Note: the PDK is modified. The flow below ran on IHP SG13G2 with a modified .lib file, in which the cells' delays, pin capacitances and power were randomly rescaled. The results are therefore not those of the original IHP SG13G2. The other PDK files (.lef, .gds, wire RC) are unchanged.

==> src/rtl/bcd_sevenseg_scan_pkg.sv <==
// Shared constants for the three-digit multiplexed seven-segment scanner.
// Segment vectors are active-low in {g,f,e,d,c,b,a} order.
package bcd_sevenseg_scan_pkg;

    localparam int NUM_DIGITS = 3;

    localparam logic [6:0] SEG_BLANK = 7'b1111111;
    localparam logic [6:0] SEG_DASH  = 7'b0111111;

    // Entry n is the pattern for decimal digit n (entry 0 sits in the low bits)
    localparam logic [9:0][6:0] DIGIT_SEG = {
        7'b0010000,  // 9
        7'b0000000,  // 8
        7'b1111000,  // 7
        7'b0000010,  // 6
        7'b0010010,  // 5
        7'b0011001,  // 4
        7'b0110000,  // 3
        7'b0100100,  // 2
        7'b1111001,  // 1
        7'b1000000   // 0
    };

    typedef enum logic [1:0] {
        DIG_UNITS    = 2'd0,
        DIG_TENS     = 2'd1,
        DIG_HUNDREDS = 2'd2
    } digit_e;

endpackage

==> src/rtl/bcd_sevenseg_scan_bcd_to_sevenseg.sv <==
// Combinational BCD nibble to active-low seven-segment decoder.
// Codes 10-15 are not valid BCD and show a dash.
module bcd_to_sevenseg
    import bcd_sevenseg_scan_pkg::*;
(
    input  logic [3:0] bcd,
    output logic [6:0] seg
);

    // Table lookup for valid digits, dash otherwise
    always_comb begin
        seg = SEG_DASH;
        if (bcd <= 4'd9) begin
            seg = DIGIT_SEG[bcd];
        end else begin
            seg = SEG_DASH;
        end
    end

endmodule

==> src/rtl/bcd_sevenseg_scan.sv <==
// Time-multiplexed driver for three BCD digits on a common-anode display.
// bcd_in is sampled once per frame so a digit never tears mid-scan.
module bcd_sevenseg_scan
    import bcd_sevenseg_scan_pkg::*;
#(
    parameter int REFRESH_DIV = 100000
)
(
    input  logic        clk,
    input  logic        reset,
    input  logic [11:0] bcd_in,
    input  logic        blank_lz,
    output logic [2:0]  an,
    output logic [6:0]  seg,
    output logic        dp,
    output logic        frame_tick
);

    localparam int             PW         = $clog2(REFRESH_DIV);
    localparam logic [PW-1:0]  PRE_LAST   = PW'(REFRESH_DIV - 1);
    localparam logic [PW-1:0]  PRE_PENULT = PW'(REFRESH_DIV - 2);

    logic [PW-1:0] prescaler_r;
    digit_e        idx_r;
    logic [11:0]   frame_bcd_r;
    logic [2:0]    an_r;
    logic [6:0]    seg_r;
    logic          dp_r;
    logic          frame_tick_r;

    logic          slot_tick_s;
    digit_e        idx_next_s;
    logic [3:0]    nibble_s;
    logic          blank_s;
    logic [2:0]    an_next_s;
    logic [6:0]    dec_seg_s;
    logic [6:0]    seg_next_s;

    assign slot_tick_s = (prescaler_r == PRE_LAST);

    // Digit selection, leading-zero blanking and anode pattern for the current slot
    always_comb begin
        nibble_s   = 4'd0;
        blank_s    = 1'b0;
        an_next_s  = 3'b111;
        idx_next_s = DIG_UNITS;
        case (idx_r)
            DIG_UNITS: begin
                nibble_s   = frame_bcd_r[3:0];
                blank_s    = 1'b0;
                an_next_s  = 3'b110;
                idx_next_s = DIG_TENS;
            end
            DIG_TENS: begin
                nibble_s   = frame_bcd_r[7:4];
                blank_s    = blank_lz && (frame_bcd_r[11:8] == 4'd0) && (frame_bcd_r[7:4] == 4'd0);
                an_next_s  = 3'b101;
                idx_next_s = DIG_HUNDREDS;
            end
            DIG_HUNDREDS: begin
                nibble_s   = frame_bcd_r[11:8];
                blank_s    = blank_lz && (frame_bcd_r[11:8] == 4'd0);
                an_next_s  = 3'b011;
                idx_next_s = DIG_UNITS;
            end
            default: begin
                nibble_s   = frame_bcd_r[3:0];
                blank_s    = 1'b0;
                an_next_s  = 3'b111;
                idx_next_s = DIG_UNITS;
            end
        endcase
    end

    bcd_to_sevenseg u_dec (
        .bcd (nibble_s),
        .seg (dec_seg_s)
    );

    // Blanking only ever hides a zero, so a dash is never suppressed
    always_comb begin
        seg_next_s = dec_seg_s;
        if (blank_s) begin
            seg_next_s = SEG_BLANK;
        end else begin
            seg_next_s = dec_seg_s;
        end
    end

    // Prescaler, scan index, frame shadow and registered display outputs
    always_ff @(posedge clk) begin
        if (reset) begin
            prescaler_r  <= '0;
            idx_r        <= DIG_UNITS;
            frame_bcd_r  <= 12'h000;
            an_r         <= 3'b111;
            seg_r        <= SEG_BLANK;
            dp_r         <= 1'b1;
            frame_tick_r <= 1'b0;
        end else begin
            if (slot_tick_s) begin
                prescaler_r <= '0;
                idx_r       <= idx_next_s;
            end else begin
                prescaler_r <= prescaler_r + 1'b1;
            end
            if (slot_tick_s && (idx_r == DIG_HUNDREDS)) begin
                frame_bcd_r <= bcd_in;
            end
            // Look one cycle ahead so the pulse lines up with the capture cycle
            frame_tick_r <= (prescaler_r == PRE_PENULT) && (idx_r == DIG_HUNDREDS);
            an_r         <= an_next_s;
            seg_r        <= seg_next_s;
            dp_r         <= 1'b1;
        end
    end

    assign an         = an_r;
    assign seg        = seg_r;
    assign dp         = dp_r;
    assign frame_tick = frame_tick_r;

endmodule

==> config.mk <==
export PLATFORM = ihp-sg13g2
export DESIGN_NAME = bcd_sevenseg_scan
export DESIGN_NICKNAME = d
export VERILOG_FILES = /design/src/rtl/bcd_sevenseg_scan_pkg.sv /design/src/rtl/bcd_sevenseg_scan_bcd_to_sevenseg.sv /design/src/rtl/bcd_sevenseg_scan.sv
export SDC_FILE = /design/constraint.sdc
export NUM_CORES = 1
export LEC_CHECK = 0
export BUFFER_PORTS_ARGS = -buffer_cell sg13g2_buf_2
export CAP_MARGIN = 20
export CORE_MARGIN = 24
export CORE_UTILIZATION = 25
export DETAILED_ROUTE_END_ITERATION = 8
export GPL_TIMING_DRIVEN = 0
export LIB_FILES = /design/modified/sg13g2_stdcell_typ_1p20V_25C.lib
export RECOVER_POWER = 25
export SLEW_MARGIN = 0
export SYNTH_ARGS = -nofsm -noshare
export SYNTH_HDL_FRONTEND = slang
export SYNTH_SLANG_ARGS = --single-unit
==> constraint.sdc <==
create_clock -name clk -period 3.6 [get_ports clk]
set_clock_uncertainty 0.1 [all_clocks]
set_input_delay 0 -clock clk [delete_from_list [all_inputs] [get_ports clk]]
set_output_delay 0 -clock clk [all_outputs]
set_load 0.02 [all_outputs]
==> ihp-sg13g2_excerpts/config.mk <==
# From ihp-sg13g2/config.mk (excerpt)
# A value set with ?= is a default, which the design's own settings replace.
export DONT_USE_CELLS += \
sg13g2_lgcp_1 \
sg13g2_sighold \
sg13g2_slgcp_1 \
sg13g2_dfrbp_2
export IO_PLACER_V ?= Metal2
export IO_PLACER_H ?= Metal3
export CORE_MARGIN ?= 17.5
export PLACE_DENSITY ?= 0.65
export MIN_ROUTING_LAYER    ?= Metal2
export MAX_ROUTING_LAYER    ?= Metal5
==> ihp-sg13g2_excerpts/tech.lef <==
# From ihp-sg13g2/lef/sg13g2_tech.lef (excerpt)
LAYER Metal1
  TYPE ROUTING ;
  DIRECTION HORIZONTAL ;
  PITCH 0.42 ;
  WIDTH 0.16 ;
END Metal1
LAYER Metal2
  TYPE ROUTING ;
  DIRECTION VERTICAL ;
  PITCH 0.48 ;
  WIDTH 0.20 ;
END Metal2
LAYER Metal3
  TYPE ROUTING ;
  DIRECTION HORIZONTAL ;
  PITCH 0.42 ;
  WIDTH 0.20 ;
END Metal3
LAYER Metal4
  TYPE ROUTING ;
  DIRECTION VERTICAL ;
  PITCH 0.48 ;
  WIDTH 0.20 ;
END Metal4
LAYER Metal5
  TYPE ROUTING ;
  DIRECTION HORIZONTAL ;
  PITCH 0.42 ;
  WIDTH 0.20 ;
END Metal5
# From ihp-sg13g2/lef/sg13g2_stdcell.lef (excerpt)
SITE CoreSite
  CLASS CORE ;
  SIZE 0.48 BY 3.78 ;
END CoreSite
==> ihp-sg13g2_excerpts/setRC.tcl <==
# From ihp-sg13g2/setRC.tcl (excerpt)
# kohm/um and pF/um, for estimates until the routed wires are extracted.
set_layer_rc -layer Metal2 -resistance 2.53519E-03 -capacitance 1.69121E-04
set_layer_rc -layer Metal3 -resistance 1.54329E-03 -capacitance 1.82832E-04
set_layer_rc -layer Metal4 -resistance 6.31424E-04 -capacitance 1.66454E-04
set_layer_rc -layer Metal5 -resistance 6.84051E-04 -capacitance 8.57431E-05
set_wire_rc -signal -resistance 2.07259E-03 -capacitance 1.73072E-04
set_wire_rc -clock -resistance 2.48603E-03 -capacitance 1.44812E-04
==> ihp-sg13g2_excerpts/modified/cells.lib <==
/* modified .lib (not the original values) */
/* Excerpt of the modified library that the flow read. It holds, for a selection of cell families,
   the type with the most total area after synthesis of run 1. Some cells of the worst setup path
   after synthesis of run 1 are included. Delay tables are given for some arcs of that path, cut to
   the rows and columns near its slews and loads. Of an arc's conditions, only those that set its
   delay on the path are kept. The other tables are samples, cut to their first index points.
   Everything else is left out. */
/* /design/modified/sg13g2_stdcell_typ_1p20V_25C.lib (modified) */
library (sg13g2_stdcell_typ_1p20V_25C) {
  delay_model : table_lookup;
  capacitive_load_unit (1,pf);
  leakage_power_unit : "1pW";
  time_unit : "1ns";
  voltage_unit : "1V";
  nom_voltage : 1.2;
  power_lut_template (POWER_7x7ds1) {
    variable_1 : input_transition_time;
    variable_2 : total_output_net_capacitance;
  }
  lu_table_template (TIMING_DELAY_7x7ds1) {
    variable_1 : input_net_transition;
    variable_2 : total_output_net_capacitance;
  }
  power_lut_template (passive_POWER_7x1ds1) {
    variable_1 : input_transition_time;
  }
  cell (sg13g2_a21oi_1) {
    area : 9.072;
    cell_leakage_power : 288.482;
    pin (Y) {
      direction : "output";
      function : "!((A1*A2)+B1)";
      timing () {
        related_pin : "A1";
        timing_sense : negative_unate;
        timing_type : combinational;
        cell_rise (TIMING_DELAY_7x7ds1) {
          index_1 ("0.0186, 0.0966");
          index_2 ("0.001, 0.0234, 0.039");
          values ( \
            "0.0422192, 0.160833, 0.241862", \
            "0.065383, 0.190046, 0.271457" \
          );
        }
      }
    }
    pin (A1) {
      direction : "input";
      capacitance : 0.00334545;
    }
    pin (A2) {
      direction : "input";
      capacitance : 0.00338493;
    }
    pin (B1) {
      direction : "input";
      capacitance : 0.0031949;
    }
  }
  cell (sg13g2_and2_1) {
    area : 9.072;
    cell_leakage_power : 196.782;
    pin (X) {
      direction : "output";
      function : "(A*B)";
      timing () {
        related_pin : "A";
        timing_sense : positive_unate;
        timing_type : combinational;
        cell_rise (TIMING_DELAY_7x7ds1) {
          index_1 ("0.0186, 0.0966, 0.174");
          index_2 ("0.001, 0.0234");
          values ( \
            "0.0503861, 0.102662", \
            "0.0748503, 0.127866", \
            "0.0909044, 0.144548" \
          );
        }
      }
    }
    pin (A) {
      direction : "input";
      capacitance : 0.00216118;
    }
    pin (B) {
      direction : "input";
      capacitance : 0.0021557;
    }
  }
  cell (sg13g2_buf_1) {
    area : 7.2576;
    cell_leakage_power : 262.554;
    pin (X) {
      direction : "output";
      function : "A";
    }
    pin (A) {
      direction : "input";
      capacitance : 0.00228602;
    }
  }
  cell (sg13g2_buf_4) {
    area : 14.5152;
    pin (X) {
      direction : "output";
      function : "A";
      timing () {
        related_pin : "A";
        timing_sense : positive_unate;
        timing_type : combinational;
        cell_fall (TIMING_DELAY_7x7ds1) {
          index_1 ("0.0966, 0.174, 0.3294");
          index_2 ("0.001, 0.0936");
          values ( \
            "0.0738854, 0.122141", \
            "0.0921485, 0.141948", \
            "0.118137, 0.17152" \
          );
        }
      }
    }
    pin (A) {
      direction : "input";
      capacitance : 0.00373917;
    }
  }
  cell (sg13g2_dfrbpq_1) {
    area : 48.9888;
    cell_leakage_power : 944.455;
    pin (Q) {
      direction : "output";
      function : "IQ";
      timing () {
        related_pin : "CLK";
        timing_sense : non_unate;
        timing_type : rising_edge;
        cell_fall (TIMING_DELAY_7x7ds1) {
          index_1 ("0.0186, 0.0966");
          index_2 ("0.001, 0.0234");
          values ( \
            "0.138857, 0.188206", \
            "0.172705, 0.222168" \
          );
        }
      }
    }
    pin (CLK) {
      direction : "input";
      capacitance : 0.00288047;
      internal_power () {
        rise_power (passive_POWER_7x1ds1) {
          index_1 ("0.0186, 0.0966, 0.174");
          values ( \
            "0.0146922, 0.0141785, 0.0142136" \
          );
        }
      }
    }
    pin (D) {
      direction : "input";
      capacitance : 0.0014764;
    }
    pin (RESET_B) {
      direction : "input";
      capacitance : 0.00529013;
    }
    ff (IQ,IQN) {
      clear : "RESET_B'";
      clocked_on : "CLK";
      next_state : "D";
    }
  }
  cell (sg13g2_inv_1) {
    area : 5.4432;
    cell_leakage_power : 134.197;
    pin (Y) {
      direction : "output";
      function : "!(A)";
      timing () {
        related_pin : "A";
        timing_sense : negative_unate;
        timing_type : combinational;
        cell_rise (TIMING_DELAY_7x7ds1) {
          index_1 ("0.0186, 0.0966, 0.174");
          index_2 ("0.001, 0.0234");
          values ( \
            "0.027968, 0.11546", \
            "0.0541734, 0.173235", \
            "0.0672646, 0.219001" \
          );
        }
      }
    }
    pin (A) {
      direction : "input";
      capacitance : 0.00335492;
    }
  }
  cell (sg13g2_mux2_1) {
    area : 18.144;
    cell_leakage_power : 342.411;
    pin (X) {
      direction : "output";
      function : "(!S*A0)+(S*A1)";
      timing () {
        related_pin : "S";
        timing_sense : negative_unate;
        timing_type : combinational;
        when : "(A0 * !A1)";
        cell_rise (TIMING_DELAY_7x7ds1) {
          index_1 ("0.0186, 0.0966, 0.174");
          index_2 ("0.001, 0.0234, 0.039");
          values ( \
            "0.13983, 0.223613, 0.276469", \
            "0.180124, 0.264033, 0.316906", \
            "0.205183, 0.289061, 0.341838" \
          );
        }
      }
      internal_power () {
        related_pin : "S";
        rise_power (POWER_7x7ds1) {
          index_1 ("0.0186, 0.0966");
          index_2 ("0.001, 0.0234, 0.039");
          values ( \
            "0.0102568, 0.0106868, 0.0107179", \
            "0.0101535, 0.0105618, 0.0106278" \
          );
        }
      }
    }
    pin (A0) {
      direction : "input";
      capacitance : 0.00328105;
    }
    pin (A1) {
      direction : "input";
      capacitance : 0.00340384;
    }
    pin (S) {
      direction : "input";
      capacitance : 0.00595937;
    }
  }
  cell (sg13g2_nand2_1) {
    area : 7.2576;
    cell_leakage_power : 164.929;
    pin (Y) {
      direction : "output";
      function : "!(A*B)";
    }
    pin (A) {
      direction : "input";
      capacitance : 0.00265506;
    }
    pin (B) {
      direction : "input";
      capacitance : 0.00273987;
    }
  }
  cell (sg13g2_nand4_1) {
    area : 10.8864;
    pin (Y) {
      direction : "output";
      function : "!(A*B*C*D)";
      timing () {
        related_pin : "C";
        timing_sense : negative_unate;
        timing_type : combinational;
        cell_fall (TIMING_DELAY_7x7ds1) {
          index_1 ("0.174, 0.3294");
          index_2 ("0.001, 0.0234");
          values ( \
            "0.141177, 0.360145", \
            "0.171623, 0.41399" \
          );
        }
      }
    }
    pin (A) {
      direction : "input";
      capacitance : 0.00264135;
    }
    pin (B) {
      direction : "input";
      capacitance : 0.00276951;
    }
    pin (C) {
      direction : "input";
      capacitance : 0.00278674;
    }
    pin (D) {
      direction : "input";
      capacitance : 0.00275939;
    }
  }
  cell (sg13g2_nor2_1) {
    area : 7.2576;
    cell_leakage_power : 148.433;
    pin (Y) {
      direction : "output";
      function : "!(A+B)";
      internal_power () {
        related_pin : "B";
        rise_power (POWER_7x7ds1) {
          index_1 ("0.0186, 0.0966");
          index_2 ("0.001, 0.0234");
          values ( \
            "0.00236173, 0.00280347", \
            "0.00227354, 0.00253567" \
          );
        }
      }
    }
    pin (A) {
      direction : "input";
      capacitance : 0.00364882;
    }
    pin (B) {
      direction : "input";
      capacitance : 0.00350287;
    }
  }
  cell (sg13g2_nor2b_1) {
    area : 9.072;
    pin (Y) {
      direction : "output";
      function : "!(A+!B_N)";
      timing () {
        related_pin : "B_N";
        timing_sense : positive_unate;
        timing_type : combinational;
        cell_rise (TIMING_DELAY_7x7ds1) {
          index_1 ("0.0186, 0.0966");
          index_2 ("0.001, 0.0234");
          values ( \
            "0.0977712, 0.276351", \
            "0.143383, 0.3223" \
          );
        }
      }
    }
    pin (A) {
      direction : "input";
      capacitance : 0.00350818;
    }
    pin (B_N) {
      direction : "input";
      capacitance : 0.00271912;
    }
  }
  cell (sg13g2_nor4_2) {
    area : 21.7728;
    pin (Y) {
      direction : "output";
      function : "!(A+B+C+D)";
      timing () {
        related_pin : "C";
        timing_sense : negative_unate;
        timing_type : combinational;
        cell_rise (TIMING_DELAY_7x7ds1) {
          index_1 ("0.0186, 0.0966");
          index_2 ("0.001, 0.0468");
          values ( \
            "0.124426, 0.498448", \
            "0.156624, 0.533975" \
          );
        }
      }
    }
    pin (A) {
      direction : "input";
      capacitance : 0.00691066;
    }
    pin (B) {
      direction : "input";
      capacitance : 0.00686059;
    }
    pin (C) {
      direction : "input";
      capacitance : 0.00680647;
    }
    pin (D) {
      direction : "input";
      capacitance : 0.00664076;
    }
  }
  cell (sg13g2_o21ai_1) {
    area : 9.072;
    cell_leakage_power : 229.218;
    pin (Y) {
      direction : "output";
      function : "!((A1+A2)*B1)";
      timing () {
        related_pin : "A1";
        timing_sense : negative_unate;
        timing_type : combinational;
        cell_rise (TIMING_DELAY_7x7ds1) {
          index_1 ("0.0186, 0.0966, 0.174");
          index_2 ("0.001, 0.0234");
          values ( \
            "0.0775361, 0.259407", \
            "0.110604, 0.296997", \
            "0.132105, 0.329167" \
          );
        }
      }
    }
    pin (A1) {
      direction : "input";
      capacitance : 0.00276467;
    }
    pin (A2) {
      direction : "input";
      capacitance : 0.00273929;
    }
    pin (B1) {
      direction : "input";
      capacitance : 0.0026319;
    }
  }
  cell (sg13g2_or3_1) {
    area : 12.7008;
    cell_leakage_power : 270.669;
    pin (X) {
      direction : "output";
      function : "(A+B+C)";
      timing () {
        related_pin : "A";
        timing_sense : positive_unate;
        timing_type : combinational;
        cell_rise (TIMING_DELAY_7x7ds1) {
          index_1 ("0.0186, 0.0966");
          index_2 ("0.001, 0.0234");
          values ( \
            "0.0619741, 0.126909", \
            "0.101224, 0.166538" \
          );
        }
      }
    }
    pin (A) {
      direction : "input";
      capacitance : 0.00207538;
    }
    pin (B) {
      direction : "input";
      capacitance : 0.0020221;
    }
    pin (C) {
      direction : "input";
      capacitance : 0.00192246;
    }
  }
  cell (sg13g2_tiehi) {
    area : 7.2576;
    cell_leakage_power : 91.1638;
    pin (L_HI) {
      direction : "output";
      function : "1";
    }
  }
  cell (sg13g2_xor2_1) {
    area : 14.5152;
    cell_leakage_power : 338.215;
    pin (X) {
      direction : "output";
      function : "(A^B)";
      timing () {
        related_pin : "A";
        timing_sense : non_unate;
        timing_type : combinational;
        cell_rise (TIMING_DELAY_7x7ds1) {
          index_1 ("0.0186, 0.0966, 0.174");
          index_2 ("0.001, 0.0234, 0.039");
          values ( \
            "0.0575517, 0.186854, 0.275412", \
            "0.0855928, 0.219292, 0.308138", \
            "0.102753, 0.246597, 0.336188" \
          );
        }
      }
    }
    pin (A) {
      direction : "input";
      capacitance : 0.00689432;
    }
    pin (B) {
      direction : "input";
      capacitance : 0.00616273;
    }
  }
}
# results with the modified .lib
# Word level (Yosys, flattened, before mapping)
# Memory sizes are Yosys's and may differ from the RTL's.
# Cells that the tools add are included.
[word_totals]
ff_bits = 42
mem_bits_ro = 112
inputBits = 15
output_inout_bits = 12
word_cells = 32
memories = 1
[memory_table]
columns = ["memory", "depth", "word_bits", "read_ports", "rd_ports_with_merged_regs", "write_ports", "line", "text"]
rows = [
  ["(no name shown)", 16, 7, 1, 0, 0, "bcd_sevenseg_scan_bcd_to_sevenseg.sv:14", "seg = DIGIT_SEG[bcd];"],
]
[classes]
n_addsub = 1
magnitude_cmp = 2
n_eq_ne = 4
n_mux = 6
bitwise_logic = 1
reduce_logical = 10
[ops]
columns = ["op", "n"]
rows = [
  ["17-bit == test, second input constant", 2],
  ["17-bit by 1-bit adder with 17-bit output, second input constant", 1],
  ["7-bit two-way mux", 2],
  ["3-bit one-hot mux with 3 select lines", 1],
  ["4-bit logical NOT", 2],
  ["4-bit one-hot mux with 2 select lines", 1],
  ["4-bit by 5-bit < comparator with 1-bit output, second input constant", 1],
  ["4-bit less-or-equal comparator, second input constant", 1],
  ["1-bit logical AND", 4],
  ["2-bit one-hot mux with 2 select lines", 1],
  ["2-bit OR reduction", 2],
  ["3-bit OR reduction", 1],
  ["2-bit by 1-bit == test with 1-bit output, second input constant", 1],
  ["2-bit == test, second input constant", 1],
  ["2-bit logical NOT", 1],
  ["1-bit one-hot mux with 2 select lines", 1],
  ["1-bit NOT", 1],
]

# Longest topological paths before layout
# Gate-level depths: netlist of run 1.
[logic_depth]
depth_word = 5
depth_mapped = 8
ltp_nobuf = 5

# Cells and area by module
# Synthesis of run 1 repeated with hierarchy kept, for this count alone.
[unflattened]
hier_cells = 237
area_unflattened_um2 = 4078.7
[modules_own_cells]
columns = ["module", "n_inst", "cells_per_inst", "area_per_inst_um2", "seq_area_each_um2"]
rows = [
  ["bcd_sevenseg_scan", 1, 212, 3857.4, 2057.5],
  ["bcd_to_sevenseg", 1, 25, 221.3, 0.0],
]

# Worst setup path before layout of run 1
# OpenSTA, ideal clock, no wires.
[synth_path]
kind = "register to register"
from = "register prescaler_r[8]"
to = "register frame_bcd_r[4]"
setup_time_ps = 116
arrival_ps = 1193
t_required_ps = 3384
path_slack_ps = 2191
stages_incl_launch_ff = 7
period_less_slack_ps = 1409
path_cell_list = "dfrbpq_1 > nand2b_1 > nor4_2 > nand4_1 > buf_4 > mux2_1 > nor2b_1"
[synth_via]
elab_chain_cells = 2
[synth_lines]
columns = ["element", "line", "text"]
rows = [
  ["start, declared", "bcd_sevenseg_scan.sv:23", "logic [PW-1:0] prescaler_r;"],
  ["start signal, assigned", "bcd_sevenseg_scan.sv:105", "prescaler_r <= prescaler_r + 1'b1;"],
  ["17-bit == test", "bcd_sevenseg_scan.sv:39", "assign slot_tick_s = (prescaler_r == PRE_LAST);"],
  ["1-bit logical AND", "bcd_sevenseg_scan.sv:107", "if (slot_tick_s && (idx_r == DIG_HUNDREDS)) begin"],
  ["end signal, assigned", "bcd_sevenseg_scan.sv:108", "frame_bcd_r <= bcd_in;"],
  ["end, declared", "bcd_sevenseg_scan.sv:25", "logic [11:0] frame_bcd_r;"],
]
# Every way passes these cells.
# A chain may end at the register's enable or synchronous reset.

# Final worst setup path of run 1
[layout_path]
from = "register prescaler_r[8]"
to = "register frame_bcd_r[1]"
# The elaborated chain is that of the path after synthesis.

# The excerpt's cells in the synthesized netlist of run 1
[synth_cells_by_type]
columns = ["cell", "n", "total_area_um2"]
rows = [
  ["dfrbpq_1", 42, 2057.5],
  ["mux2_1", 22, 399.2],
  ["nor2_1", 27, 196.0],
  ["xor2_1", 13, 188.7],
  ["nor2b_1", 17, 154.2],
  ["nand2_1", 13, 94.3],
  ["nand4_1", 7, 76.2],
  ["buf_1", 10, 72.6],
  ["o21ai_1", 8, 72.6],
  ["a21oi_1", 6, 54.4],
  ["nor4_2", 2, 43.5],
  ["and2_1", 3, 27.2],
  ["buf_4", 1, 14.5],
  ["or3_1", 1, 12.7],
  ["tiehi", 1, 7.3],
  ["inv_1", 1, 5.4],
  ["other types (13)", 31, 359.3],
  ["total", 205, 3835.6],
]

# Cell delays on the worst setup path before layout of run 1
# OpenSTA, ideal clock, no wires.
[synth_path_start]
kind = "register to register"
launch_clock_arrival_ns = 0.0000
[synth_path_arcs]
columns = ["cell", "pins", "edge_in_out", "in_slew_ns", "fanout", "load_cap_pF", "cell_delay_ns"]
rows = [
  ["dfrbpq_1", "CLK->Q", "rise->fall", 0.0000, 6, 0.0186, 0.1696],
  ["nand2b_1", "A_N->Y", "fall->fall", 0.0585, 1, 0.0068, 0.1195],
  ["nor4_2", "C->Y", "fall->rise", 0.0658, 3, 0.0086, 0.2062],
  ["nand4_1", "C->Y", "rise->fall", 0.1901, 3, 0.0154, 0.2864],
  ["buf_4", "A->X", "fall->fall", 0.2444, 10, 0.0590, 0.1362],
  ["mux2_1", "S->X", "fall->rise", 0.0482, 1, 0.0028, 0.1617],
  ["nor2b_1", "B_N->Y", "rise->rise", 0.0389, 1, 0.0015, 0.1133],
]
[synth_path_end]
arrival_ns = 1.1929
t_required_ns = 3.3840
path_slack_ns = 2.1912

# results with the modified .lib
==> out/results.txt, run 1 <==
routability congestion estimate: 0.455
postcts setup bufs: 0
period utilization: 51.8%
Wirelength per Cell: 20.3 um
fin. max-slew vios: 0
Num CTS Buffers: 9
I/O pin count: 27
Mean Syn Cell Area: 18.7 sq um
worst hold path class: input pin to flop
Worst Tran Pin Value: 354 ps
Seq/Total Area, Yosys: 53.6%
area grow syn2layout: 20.1%
residual DRC count: 0
clk sink count: 42
Sequential Power Share: 71.2%
Hold Path Stages: 3
crit-path max FO: 8
antenna violations before repair: 0
crit path DAT: 1810 ps
diode count: 0
first-pass GRT wire length: 9830 um
r2r setup slk: 1730 ps
fillers: 1,011
Reg-to-Reg Start: prescaler_r[8]
DR vias/cell: 5.03
status: completed
number of H-tree levels: 3
max-fanout violation count: 0
min Tclk post-route: 1870 ps
Worst Hold Path EP: frame_bcd_r[2]
R2R Path End: frame_bcd_r[1]
grt ovf: 0
final wirelength: 6080 um
gr usage total: 2.96%
Net Switching: 130 uW
Reg2Reg Depth: 7
headroom to the max-slew limit: 85.9%
Core ar.: 15,000 sq um
largest net degree at the start of global routing: 9
Yosys warning count: 1
clock tree from TritonCTS: done
Row Count: 32
crit-path cells: nand2b_1 > nor4_2 > nand4_1 > buf_4 > buf_1 > mux2_1 > nor2b_1
ANT nets after route: 0
IO buf count: 25
Layout Nets: 310
Cells after Synth: 205
switching share of total power: 11.0%
CP Class: flop to flop
drt first-iter violations: 61
Main synth FF type: dfrbpq_1
via count: 1,505
Worst EP required: 3540 ps
post-route worst setup slack: 1730 ps
internal power: 1050 uW
total negative slack: 0 ps
RSZ-0062 raised after global routing: no
final std cells w/o fill: 299
full die area: 29,500 sq um
setup violators final: 0
Die Y: 172 um
CTS root buffer: buf_4
CP max stage delay: 410 ps
Initial Util: 25.6%
crit path max-delay cell type: nand4_1
Final HPWL DP: 4770 um
worst slack, placed: 1730 ps
Comb power frac: 2.9%
number of global-route vias before repair: 1,613
deepest clock path buffer count: 2
Peak Freq: 0.536 GHz
max cap viols: 0
FF/Latch Area: 2060 sq um
share of cells above drive strength 1: 10.0%
Worst-path clk slew: 30 ps
hold_sp: bcd_in[2]
Die Wd: 172 um
Unique masters post-synth: 29
Mapped Area: 3840 sq um
Setup crit start kind: flop
Final Hold Fails: 0
peak supply drop: 2.66 mV
CP Capture Type: flop
post-synthesis register bit count: 42
Clk pwr share: 25.9%
Power Dens Cells: 257 nW/um^2
leak pwr: 1.05 uW
Clk Latency, worst-skew pair: 160 ps
drt first pass iters: 4
CTS resizes: 0
placed insts: 283
Tapcells: 0
area of the multi-input gates: 1670 sq um
[cells in the mapped netlist, types with 3 or more instances]
cell      count  area share, %
nand3_1       6            1.4
xnor2_1       4            1.5
xor2_1       13            4.9
a21oi_1       6            1.4
nand2b_1      8            1.9
and2_1        3           0.71
nand4_1       7            2.0
buf_1        10            1.9
nand2_1      13            2.5
nor2_1       27            5.1
nor2b_1      17            4.0
mux2_1       22             10
dfrbpq_1     42             54
o21ai_1       8            1.9
[placed cells by master (no fill, tap or decap), types with 3 or more instances in the layout]
| master | synthesis | routed |
|---|---|---|
| buf_4 | 1 | 10 |
| inv_1 | 1 | 7 |
| nor2_1 | 27 | 27 |
| o21ai_1 | 8 | 8 |
| nand3_1 | 6 | 6 |
| xor2_1 | 13 | 13 |
| and2_1 | 3 | 3 |
| tiehi | 1 | 43 |
| nand4_1 | 7 | 7 |
| dfrbpq_1 | 42 | 42 |
| buf_2 | 1 | 14 |
| a21oi_1 | 6 | 6 |
| nand2_1 | 13 | 13 |
| nand2b_1 | 8 | 8 |
| buf_1 | 10 | 33 |
| xnor2_1 | 4 | 4 |
| nor2b_1 | 17 | 17 |
| mux2_1 | 22 | 22 |
[state kept, by name, summed over array words and instances, names as in the netlist]
name / count
frame_tick: 1
an: 3
prescaler_r: 17
seg: 7
frame_bcd_r: 12
idx_r: 2
[routing by layer]
metal / wire length, um / GRT usage (%) / vias to the layer above
Metal1: - / - / 868
Metal2: 3250 / 7.65 / 621
Metal3: 2750 / 4.53 / 16
Metal4: 81 / 0 / 0
Metal5: 0 / 0 / -
[cell type report]
type | count | area share [%]
clock buffers | 9 | 2.84
multi-input cells | 149 | 36.2
clock inverters | 6 | 0.709
inverters | 1 | 0.118
plain buffers | 12 | 2.09
flip-flops and latches | 42 | 44.7
tie cells | 43 | 6.78
repair buffers | 37 | 6.54
[worst max path at each step]
stage | startpoint | end | cells after the start | slack [ps]
2_1_floorplan | prescaler_r[8] | frame_bcd_r[4] | 6 | 2190
3_3_place_gp | prescaler_r[8] | frame_bcd_r[1] | 6 | 1940
3_5_place_dp | prescaler_r[8] | frame_bcd_r[1] | 7 | 1730
4_1_cts | prescaler_r[8] | frame_bcd_r[1] | 7 | 1710
5_1_grt | prescaler_r[14] | frame_bcd_r[5] | 7 | 1580
6_report | prescaler_r[8] | frame_bcd_r[1] | 7 | 1730
[power groups by stage]
stage | sequential, uW | combinational [uW] | clock [uW]
after floorplan | 852 | 13.8 | 0
after global placement | 850 | 33.1 | 0
after detailed placement | 850 | 34.9 | 0
after CTS | 842 | 36.3 | 315
after global routing | 842 | 38.1 | 333
final | 842 | 34.1 | 307
[what timing repair did]
| item | CTS | global route |
|---|---|---|
| hold buffers | 1 | 0 |
| setup endpoints to repair | 0 | 0 |
| endpoints found under the hold margin | 3 | 0 |
[worst max-delay path, delay by kind of cell (launching register included)]
family	cells	cell delay (ps)
muxes	1	210
buffers and inverters	2	280
DFF	1	200
and+or+nand+nor	4	960
[kinds of logic after synthesis]
family	share of synthesized area (%)
other cells	0.189
buf+inv	2.65
simple gates	22.0
xor+xnor	6.43
compound gates	3.64
mux	11.4
flops	53.6
[through the flow]
step | cell area [sq um] | utilization (%) | power, uW | hold slack [ps]
after floorplan | 4140 | - | 866 | 23.7
after global placement | 4370 | 29.2 | 883 | 105
final | 4600 | 30.7 | 1180 | 27.7
after CTS | 4630 | 30.9 | 1190 | 18.5
after global routing | 4600 | 30.7 | 1210 | 15.0
after detailed placement | 4450 | 29.7 | 885 | 104
No activity file was read; power rests on OpenSTA's default activity.
==> run 2: changes to the inputs <==
==> constraint.sdc (replaced) <==
create_clock -name clk -period 1.8 [get_ports clk]
set_clock_uncertainty 0.1 [all_clocks]
set_input_delay 0 -clock clk [delete_from_list [all_inputs] [get_ports clk]]
set_output_delay 0 -clock clk [all_outputs]
set_load 0.02 [all_outputs]
# results with the modified .lib
==> out/results.txt, run 2 (synthesized netlist as in run 1, its figures left out) <==
status: completed
number of global-route vias before repair: 1,622 (+0.56%)
Layout Nets: 312 (+0.65%)
Wirelength per Cell: 20.1 um (-0.84%)
Die Wd: 172 um (unchanged)
max cap viols: 0 (unchanged)
post-route worst setup slack: 162 ps (-1570 ps)
via count: 1,517 (+0.80%)
clock tree from TritonCTS: done
CP Class: flop to flop
Num CTS Buffers: 9 (unchanged)
Worst EP required: 1740 ps (-1800 ps)
Final Hold Fails: 0 (unchanged)
full die area: 29,500 sq um (unchanged)
final wirelength: 6060 um (-0.18%)
placed insts: 283 (unchanged)
diode count: 0 (unchanged)
Worst-path clk slew: 30 ps (about the same)
Clk Latency, worst-skew pair: 160 ps (about the same)
drt first pass iters: 4 (unchanged)
first-pass GRT wire length: 9840 um (+0.14%)
hold slack: 28.3 ps (+0.643 ps)
Final HPWL DP: 4770 um (unchanged)
min Tclk post-route: 1640 ps (-228 ps)
RSZ-0062 raised after global routing: no
worst hold path class: input pin to flop
fin. max-slew vios: 0 (unchanged)
leak pwr: 1.05 uW (-0.13%)
routability congestion estimate: 0.455 (unchanged)
CP Capture Type: flop
I/O pin count: 27 (unchanged)
crit path DAT: 1580 ps (-230 ps)
Core ar.: 15,000 sq um (unchanged)
setup violators final: 0 (unchanged)
CTS root buffer: buf_4
deepest clock path buffer count: 2 (unchanged)
number of H-tree levels: 3 (unchanged)
largest register by flop count: prescaler_r
headroom to the max-slew limit: 89.4% (+3.5 points)
largest net degree at the start of global routing: 9 (unchanged)
gr usage total: 2.96% (unchanged)
Die Y: 172 um (unchanged)
period utilization: 91.0% (+39 points)
ANT nets after route: 0 (unchanged)
most common cell after layout, fill and taps aside: tiehi
residual DRC count: 0 (unchanged)
area grow syn2layout: 20.4%
Setup crit start kind: flop
clk sink count: 42 (unchanged)
worst slack, placed: -67.3 ps (-1800 ps)
Tapcells: 0 (unchanged)
share of cells above drive strength 1: 9.97% (-0.067 points)
crit-path max FO: 8 (unchanged)
max-fanout violation count: 0 (unchanged)
Peak Freq: 0.610 GHz (+14%)
DR vias/cell: 5.04 (+0.13%)
drt first-iter violations: 55 (-9.8%)
Row Count: 32 (unchanged)
peak supply drop: 5.33 mV (+100%)
IO buf count: 25 (unchanged)
antenna violations before repair: 0 (unchanged)
commonest cells after routing, fill and taps aside: tiehi (43), dfrbpq_1 (42), buf_1 (35)
CTS resizes: 0 (unchanged)
max reg flops: 17 (unchanged)
final std cells w/o fill: 301 (+0.67%)
Initial Util: 25.6% (unchanged)
grt ovf: 0 (unchanged)
Worst Tran Pin Value: 265 ps (-88.8 ps)
Power Dens Cells: 512 nW/um^2 (+99%)
Final Util: 30.8% (+0.097 points)
-- run 2: report_power, final --
part	total, uW	internal (uW)	switching (uW)
registers	1680	1680	5.80
logic	68.3	33.9	34.3
clock network	611	392	219
total	2360	2100	259
-- run 2: repair_timing --
| item | CTS | global route |
|---|---|---|
| endpoints found under the setup margin | 8 | 0 |
| hold buffers | 1 | 0 |
| setup buffers | 2 | 0 |
| endpoints found under the hold margin | 3 | 0 |
-- run 2: critical path, stage by stage, from the launching register on --
cell and delay (ps):
dfrbpq_1 150, buf_2 60, buf_1 140, nor2b_1 270
nand4_1 170, buf_1 80, buf_4 60, buf_1 140
mux2_1 210, nor2b_1 140
-- run 2: layout make-up --
type,instances,area (sq um)
plain buffers,12,96.2
fillers,1012,10400
clock buffers,9,131
clock inverters,6,32.7
tie cells,43,312
inverters,1,5.44
multi-input cells,149,1670
repair buffers,39,316
flip-flops and latches,42,2060
-- run 2: per-stage QoR --
step	total power [uW]	TNS, ps	instance area [sq um]
CTS	2390	0	4640
floorplan	1730	0	4140
detailed placement	1770	-367	4450
global placement	1770	0	4370
finish	2360	0	4620
global route	2430	0	4620
-- run 2: layer usage --
| layer | routed length (um) | up-vias | global-route usage [%] | share of wire (%) |
|---|---|---|---|---|
| Metal4 | 105 | 0 | 0 | 1.7 |
| Metal2 | 3230 | 624 | 7.65 | 53 |
| Metal5 | 0 | - | 0 | 0 |
| Metal1 | - | 870 | - | - |
| Metal3 | 2730 | 23 | 4.53 | 45 |
-- run 2: worst paths after layout --
check                                from        endpoint  slack [ps]  depth (start not counted)
worst min-delay path            bcd_in[2]  frame_bcd_r[2]          30                          3
worst max register to register   idx_r[1]  frame_bcd_r[1]         160                          9
worst max-delay path             idx_r[1]  frame_bcd_r[1]         160                          9
worst min register to register   idx_r[1]        idx_r[1]         220                          3
